$ cat config.mk
export PLATFORM = asap7
export DESIGN_NAME = uart_tx
export DESIGN_NICKNAME = d
export VERILOG_FILES = /design/src/rtl/uart_pkg.sv /design/src/rtl/uart_baud_gen.sv /design/src/rtl/uart_tx.sv
export SDC_FILE = /design/constraint.sdc
export NUM_CORES = 1
export LEC_CHECK = 0
export BUFFER_PORTS_ARGS = -buffer_cell BUFx2_ASAP7_75t_R
export CAP_MARGIN = 20
export CORE_UTILIZATION = 28
export CORNER = TC
export DETAILED_ROUTE_END_ITERATION = 8
export MAX_ROUTING_LAYER = M5
export PLACE_DENSITY = 0.54
export SYNTH_ARGS = -nofsm -noshare
export SYNTH_HDL_FRONTEND = slang
export SYNTH_SLANG_ARGS = --single-unit
$ cat constraint.sdc
# times in ps, capacitances in fF
create_clock -name clk -period 460 [get_ports clk]
set_input_delay 115 -clock clk [delete_from_list [all_inputs] [get_ports clk]]
set_output_delay 115 -clock clk [all_outputs]
set_load 1 [all_outputs]
$ cat src/rtl/uart_pkg.sv
// uart_pkg: FSM state type and line-level bit constants shared by the UART transmitter.
// UART_TX_PARITY_EN adds the PARITY state to the enum.
package uart_pkg;
  typedef enum logic [2:0] {
    IDLE,
    START,
    DATA,
`ifdef UART_TX_PARITY_EN
    PARITY,
`endif
    STOP
  } state_t;
  localparam logic START_BIT = 1'b0;
  localparam logic STOP_BIT  = 1'b1;
  localparam logic IDLE_LINE = 1'b1;
endpackage

$ cat src/rtl/uart_baud_gen.sv
// uart_baud_gen: counts CLKS_PER_BIT cycles while enabled; bit_tick marks the last cycle of a bit,
// pre_tick the cycle before it so the parent can register outputs that land on that last cycle.
module uart_baud_gen #(
  parameter int CLKS_PER_BIT = 16
) (
  input  logic clk,
  input  logic reset,
  input  logic en,
  output logic bit_tick,
  output logic pre_tick
);
  localparam int W = $clog2(CLKS_PER_BIT);
  localparam logic [W-1:0] LAST = W'(CLKS_PER_BIT - 1);
  localparam logic [W-1:0] PRE = W'(CLKS_PER_BIT - 2);
  logic [W-1:0] cnt;
  assign bit_tick = cnt == LAST;
  assign pre_tick = cnt == PRE;
  always_ff @(posedge clk)
    cnt <= (!reset || !en || bit_tick) ? '0 : cnt + 1'b1;
endmodule

$ cat src/rtl/uart_tx.sv
// uart_tx: 8N1-style serial transmitter with registered tx/tx_n, busy and done pulse.
// Defining UART_TX_PARITY_EN inserts an even parity bit before the stop bit.
module uart_tx
  import uart_pkg::*;
#(
  parameter int CLKS_PER_BIT = 16,
  parameter int DATA_BITS = 8
) (
  input  logic                 clk,
  input  logic                 reset,
  input  logic [DATA_BITS-1:0] in_data,
  input  logic                 in_valid,
  output logic                 in_ready,
  output logic                 tx,
  output logic                 tx_n,
  output logic                 busy,
  output logic                 done
);
  localparam int IW = $clog2(DATA_BITS);
  localparam logic [IW-1:0] LAST_IDX = IW'(DATA_BITS - 1);
  state_t state;
  logic [IW-1:0] idx;
  logic [DATA_BITS-1:0] sh;
  logic bit_tick;
  logic pre_tick;
`ifdef UART_TX_PARITY_EN
  logic par;
`endif
  uart_baud_gen #(.CLKS_PER_BIT(CLKS_PER_BIT)) u_baud (
    .clk(clk),
    .reset(reset),
    .en(busy),
    .bit_tick(bit_tick),
    .pre_tick(pre_tick)
  );
  // tx_n is written alongside tx in every branch so it stays a registered complement
  always_ff @(posedge clk) begin
    if (!reset) begin
      state <= IDLE;
      tx <= IDLE_LINE;
      tx_n <= ~IDLE_LINE;
      busy <= 1'b0;
      done <= 1'b0;
      in_ready <= 1'b0;
      idx <= '0;
      sh <= '0;
`ifdef UART_TX_PARITY_EN
      par <= 1'b0;
`endif
    end else begin
      case (state)
        IDLE: begin
          if (in_valid && in_ready) begin
            state <= START;
            sh <= in_data;
            tx <= START_BIT;
            tx_n <= ~START_BIT;
            busy <= 1'b1;
            in_ready <= 1'b0;
`ifdef UART_TX_PARITY_EN
            par <= ^in_data;
`endif
          end else begin
            in_ready <= 1'b1;
          end
        end
        START: begin
          if (bit_tick) begin
            state <= DATA;
            tx <= sh[0];
            tx_n <= ~sh[0];
          end
        end
        DATA: begin
          if (bit_tick) begin
            if (idx == LAST_IDX) begin
              idx <= '0;
`ifdef UART_TX_PARITY_EN
              state <= PARITY;
              tx <= par;
              tx_n <= ~par;
`else
              state <= STOP;
              tx <= STOP_BIT;
              tx_n <= ~STOP_BIT;
`endif
            end else begin
              idx <= idx + 1'b1;
              sh <= sh >> 1;
              tx <= sh[1];
              tx_n <= ~sh[1];
            end
          end
        end
`ifdef UART_TX_PARITY_EN
        PARITY: begin
          if (bit_tick) begin
            state <= STOP;
            tx <= STOP_BIT;
            tx_n <= ~STOP_BIT;
          end
        end
`endif
        STOP: begin
          done <= pre_tick;
          if (bit_tick) begin
            state <= IDLE;
            busy <= 1'b0;
            in_ready <= 1'b1;
            tx <= IDLE_LINE;
            tx_n <= ~IDLE_LINE;
          end
        end
        default: state <= IDLE;
      endcase
    end
  end
endmodule

==> results.sh, run 1 <==
export IMPL_run_status="finished, final reports clean"
export IMPL_r2r_slack_ps=144
export IMPL_synthAdderAreaFrac=0
export IMPL_min_delay_path_depth=2
export IMPL_relSlewSlack=0.646
export IMPL_die_x_um=9.50
export IMPL_rsz0062_at_grt="no"
export IMPL_ys_seq_area_frac=0.408
export IMPL_grt_max_degree=21
export IMPL_timing_rr_end="sh[2]$_SDFFE_PN0P_"
export IMPL_cts_sinks=22
export IMPL_nets=145
export IMPL_drt_iter0_markers=47
export IMPL_irDropWorstVdd_uv=1360
export IMPL_cts_htree_levels=1
export IMPL_ys_types=29
export IMPL_coreArea_sq_um=54.3
export IMPL_power_density_mw_per_mm2=5650
export IMPL_r2r_cells=4
export IMPL_cts_resized=0
export IMPL_finalHoldViolCount=0
export IMPL_power_leakage_nw=14.5
export IMPL_synthXorXnorAreaFrac=0.0204
export IMPL_crit_path_max_fanout=9
export IMPL_path_clk_slew_ps=43
export IMPL_rows=27
export IMPL_io_pins=16
export IMPL_holdWs_ps=67.0
export IMPL_use_m3=0.0720
export IMPL_m2_usage=0.0911
export IMPL_place_congestion=0.562
export IMPL_cts_root_buf="BUFx2"
export IMPL_synth_top_cell_area_share=0.408
export IMPL_synth_ff_type="DFFHQNx1"
export IMPL_skew_ps=5.78
export IMPL_setup_tns_ps=0
export IMPL_timing_critical_path_from="u_baud.cnt[0]$_SDFF_PP0_"
export IMPL_busiest_layer="M2"
export IMPL_drt_wl_total_um=276
export IMPL_worstSetupPathType="flip-flop to flip-flop"
export IMPL_grt_first_pass_wirelength_um=453
export IMPL_fin_crit_sh=0.687
export IMPL_synthesis_nets=133
export IMPL_rr_startpoint="u_baud.cnt[0]$_SDFF_PP0_"
export IMPL_port_buffers=15
export IMPL_viasPerCell=5.99
export IMPL_worstSkewPairLatency_ps=50
export IMPL_holdBufCountCts=0
export IMPL_hp_start="busy$_SDFFE_PN0P_"
export IMPL_drc=0
export IMPL_worst_slew_pin_slew_ps=113
export IMPL_cts_inserted_buffers=3
export IMPL_cp_data_arrival_time_ps=353
export IMPL_dieArea_sq_um=90.2
export IMPL_num_antenna_cells=0
export IMPL_layout_drive_gt1_share=0.301
export IMPL_stdcell_area_sq_um=18.0
export IMPL_synth_ff_latch_count=22
export IMPL_grt_usage=0.0514
export IMPL_synth_avg_cell_area_sq_um=0.129
export IMPL_area_delta_synth_final_pct=14.5
export IMPL_drv_slew=0
export IMPL_synth_most_common_cell="DFFHQNx1"
export IMPL_fin_util=0.331
export IMPL_synth_area_sq_um=15.7
export IMPL_min_to="u_baud.cnt[1]$_SDFF_PP0_"
export IMPL_cts_setup_buffers=0
export IMPL_ant_nets=0
export IMPL_synth_common_cells="DFFHQNx1 (22), INVx1 (19), AND3x1 (17), OA211x2 (8)"
export IMPL_endpoint_kind="flip-flop"
export IMPL_grt_pass1_vias=1052
export IMPL_worstSetupStartpointType="flip-flop"
export IMPL_dp_hpwl_um=203
export IMPL_hold_class="flip-flop to flip-flop"
export IMPL_clockBufferDepth=2
export IMPL_postSynthCellCount=122
export IMPL_stdcell_count=187
export IMPL_overflow=0
export IMPL_wire_per_inst_um=1.48
export IMPL_critPathRequiredTime_ps=497
export IMPL_synth_area_leaders="DFFHQNx1 (41%), AND3x1 (9.5%), OA211x2 (5.9%), INVx1 (5.3%), AO221x1 (4.6%)"
export IMPL_yosys_area_share_simple=0.267
export IMPL_dr_pass1_iters=3
export IMPL_synth_comb_area_leader="simple AND/OR/NAND/NOR gates"
export IMPL_max_freq_mhz=3160
export IMPL_dpl_cell_area_sq_um=17.7
export IMPL_drv_cap=0
export IMPL_dp_cells=183
export IMPL_period_needed_ps=316
export IMPL_vias=1121
export IMPL_async_flop_share=0
export IMPL_synth_compound_area_frac=0.209
export IMPL_m4_usage=0.0147
export IMPL_initial_core_util=0.290
export IMPL_setup_violations_final=0
export IMPL_synth_warnings=1
export IMPL_die_h_um=9.50
export IMPL_synth_largest_area_cell="DFFHQNx1"
export IMPL_cts_tree="built"
critical path, stage by stage, from the launching register on:
cell and delay (ps):
DFFHQNx1 78, OR4x1 68, OR4x1 69, NAND2x1 46
OA211x2 39
cell families after synthesis:
kind of cell,Yosys count
and+or+nand+nor,44
xor gates and xnor gates,2
DFF,22
AOI/OAI and AO/OA,27
buffers and inverters,27
per-stage QoR:
step / worst slack [ps] / power, mW
global placement: 155 / 0.0781
floorplan: 185 / 0.0752
detailed placement: 151 / 0.0781
finish: 144 / 0.102
CTS: 146 / 0.102
global route: 135 / 0.105
routing by layer:
metal  part of all wire  up-vias  routed length (um)
M2                 0.42      603                 117
M7                    0        -                   0
M5                0.036        0                  10
M6                    0        0                   0
M3                 0.47       53                 130
M1                    -      451                   -
M4                0.065       14                  18
registers in the layout (all words and copies together), names as in the netlist:
name        count
tx_n            1
tx              1
busy            1
idx             3
u_baud.cnt      4
in_ready        1
done            1
state           2
sh              8
report_power, final:
| group | total [mW] | switching, mW | internal, mW |
|---|---|---|---|
| registers | 0.0621 | 0.00216 | 0.0600 |
| logic | 0.0133 | 0.00636 | 0.00694 |
| clock network | 0.0263 | 0.0186 | 0.00771 |
| total | 0.102 | 0.0271 | 0.0746 |
cell usage in the layout (no fill, tap or decap), drive strengths merged:
cell / count
DFFHQN: 22
INV: 20
BUF: 18
AND3: 17
OA211: 8
NAND2: 6
AO21: 6
AO221: 5
OR3: 4
OR4: 4
AND2: 3
OR2: 3
AND4: 3
NOR3: 2
XOR2: 2
OAI21: 2
AOI21: 1
OA21: 1
AOI221: 1
AO32: 1
OR5: 1
AOI211: 1
NOR2: 1
OA22: 1
worst max-delay path by stage:
stage	endpoint	depth (start not counted)
after CTS	sh[2]$_SDFFE_PN0P_	4
after global routing	sh[2]$_SDFFE_PN0P_	4
final	sh[2]$_SDFFE_PN0P_	4
after global placement	sh[1]$_SDFFE_PN0P_	5
after detailed placement	sh[2]$_SDFFE_PN0P_	4
after floorplan	sh[1]$_SDFFE_PN0P_	6
layout make-up:
| cell class | count | area (sq um) |
|---|---|---|
| fill | 260 | 36.3 |
| multi-input combinational | 73 | 7.80 |
| sequential | 22 | 6.42 |
| tap | 54 | 1.57 |
| timing repair buffer | 15 | 1.09 |
| inverter | 19 | 0.831 |
| clock buffer | 3 | 0.219 |
| clock inverter | 1 | 0.0729 |
Power figures use the tool's default switching activity.
==> run 2: changes to the inputs <==
Clock period 460 ps to 325 ps, I/O delays scaled along.
==> results.sh, run 2 (synthesized netlist as in run 1, its figures left out) <==
export IMPL_period_needed_ps=286
export IMPL_grt_first_pass_wirelength_um=475
export IMPL_dieArea_sq_um=90.2
export IMPL_cp_data_arrival_time_ps=324
export IMPL_final_common_cell="DFFHQNx1"
export IMPL_setup_tns_ps=0
export IMPL_largest_register="sh"
export IMPL_cts_root_buf="BUFx2"
export IMPL_wl_m4_um=19
export IMPL_endpoint_kind="flip-flop"
export IMPL_slowest_stage="DFFHQNx1"
export IMPL_overflow=0
export IMPL_irDropWorstVdd_uv=1260
export IMPL_stdcell_count=192
export IMPL_io_pins=16
export IMPL_worstSkewPairLatency_ps=49
export IMPL_num_antenna_cells=0
export IMPL_n_fill_cell=252
export IMPL_coreArea_sq_um=54.3
export IMPL_cts_htree_levels=1
export IMPL_vias=1128
export IMPL_finalHoldViolCount=0
export IMPL_dp_hpwl_um=215
export IMPL_setup_violations_final=0
export IMPL_rows=27
export IMPL_clockBufferDepth=2
export IMPL_cts_resized=0
export IMPL_path_cells="OR4x1, OR4x1, NAND2x1, OA211x2"
export IMPL_port_buffers=15
export IMPL_power_leakage_nw=15.5
export IMPL_hold_class="input port to flip-flop"
export IMPL_seq_area_sq_um=6.42
export IMPL_die_h_um=9.50
export IMPL_reg_largest_list="sh x8, u_baud.cnt x4, idx x3"
export IMPL_drc=0
export IMPL_initial_core_util=0.290
export IMPL_min_delay_path_depth=3
export IMPL_drt_m2_wl_um=123
export IMPL_ant_nets=0
export IMPL_area_delta_synth_final_pct=17.5
export IMPL_critical_path_top_delay_family="simple AND/OR/NAND/NOR gates"
export IMPL_drv_slew=0
export IMPL_path_clk_slew_ps=40
export IMPL_critPathRequiredTime_ps=363
export IMPL_drt_iter0_markers=45
export IMPL_r2r_cells=4
export IMPL_cts_tree="built"
export IMPL_crit_path_max_fanout=9
export IMPL_max_freq_mhz=3500
export IMPL_mostFrequentLayoutCells="DFFHQNx1 (22), INVx1 (19), BUFx2 (18)"
export IMPL_dr_wl_m3_um=140
export IMPL_rsz0062_at_grt="no"
export IMPL_worstSetupPathType="flip-flop to flip-flop"
export IMPL_grt_max_degree=21
export IMPL_grt_pass1_vias=1041
export IMPL_path_buf_inv=0
export IMPL_nets=150
export IMPL_wire_per_inst_um=1.52
export IMPL_cpPeakStageDelay_ps=78
export IMPL_skew_ps=3.96
export IMPL_drt_wl_total_um=292
export IMPL_power_density_mw_per_mm2=8030
export IMPL_drv_cap=0
export IMPL_dr_pass1_iters=4
export IMPL_viasPerCell=5.88
export IMPL_fin_crit_sh=0.880
export IMPL_grt_usage=0.0543
export IMPL_run_status="finished, final reports clean"
export IMPL_cts_sinks=22
export IMPL_layout_drive_gt1_share=0.326
export IMPL_worstSetupStartpointType="flip-flop"
export IMPL_cts_setup_buffers=0
export IMPL_die_x_um=9.50
export IMPL_worst_slew_pin_slew_ps=64.8
export IMPL_crit_top_cell="OR4x1"
export IMPL_largest_register_ffs=8
export IMPL_cp_depth=4
export IMPL_multi_input_area_sq_um=7.80
export IMPL_cts_inserted_buffers=3
export IMPL_relSlewSlack=0.798
export IMPL_dp_cells=188
export IMPL_holdBufCountCts=0
export IMPL_place_congestion=0.545
## run 2: cell types whose count changed in the layout (fill, tap and decap cells not counted)
cell / previous run / this run
BUFx3: 0 / 5
INVx3: 1 / 0
BUFx4f: 0 / 1
## run 2: tightest hold or removal path, stage by stage
cell,delay (ps)
BUFx2,15
AND3x1,14
AO21x1,19
## run 2: cell type report
class                   instances  share of cell area
well taps                      54              0.0852
repair buffers                 20              0.0828
flip-flops and latches         22               0.347
clock buffers                   4              0.0181
multi-input cells              73               0.422
inverters                      19              0.0450
## run 2: power breakdown
| part | total, mW | internal, mW | switching (mW) | leakage [nW] |
|---|---|---|---|---|
| clock network | 0.0408 | 0.0152 | 0.0256 | 0.341 |
| logic | 0.0204 | 0.0105 | 0.00993 | 10.3 |
| registers | 0.0873 | 0.0849 | 0.00239 | 4.88 |
## run 2: routing by layer
metal / vias up / part of all wire / GRT usage
M7: - / 0 / -
M6: 0 / 0 / -
M5: 0 / 0.031 / 0.0149
M4: 11 / 0.065 / 0.0138
M3: 49 / 0.48 / 0.0780
M2: 607 / 0.42 / 0.0968
M1: 461 / - / -
## run 2: path summary, 6_finish.rpt
check | slack [ps] | end | startpoint
worst max register to register | 39 | sh[5]$_SDFFE_PN0P_ | u_baud.cnt[0]$_SDFF_PP0_
worst min-delay path | 60 | sh[7]$_SDFFE_PN0P_ | in_data[7]
worst max-delay path | 39 | sh[5]$_SDFFE_PN0P_ | u_baud.cnt[0]$_SDFF_PP0_
worst min register to register | 69 | u_baud.cnt[1]$_SDFF_PP0_ | busy$_SDFFE_PN0P_
## run 2: metrics by stage
step / total power [mW] / utilization / hold slack [ps] / setup WS, ps / area [sq um]
CTS: 0.149 / 0.340 / 59.4 / 40.7 / 18.5
global placement: 0.111 / 0.334 / 68.6 / 50.6 / 18.2
floorplan: 0.106 / - / 67.1 / 50.5 / 15.7
finish: 0.149 / 0.340 / 59.9 / 39.0 / 18.5
detailed placement: 0.111 / 0.334 / 70.1 / 44.3 / 18.2
global route: 0.153 / 0.340 / 58.8 / 28.3 / 18.5
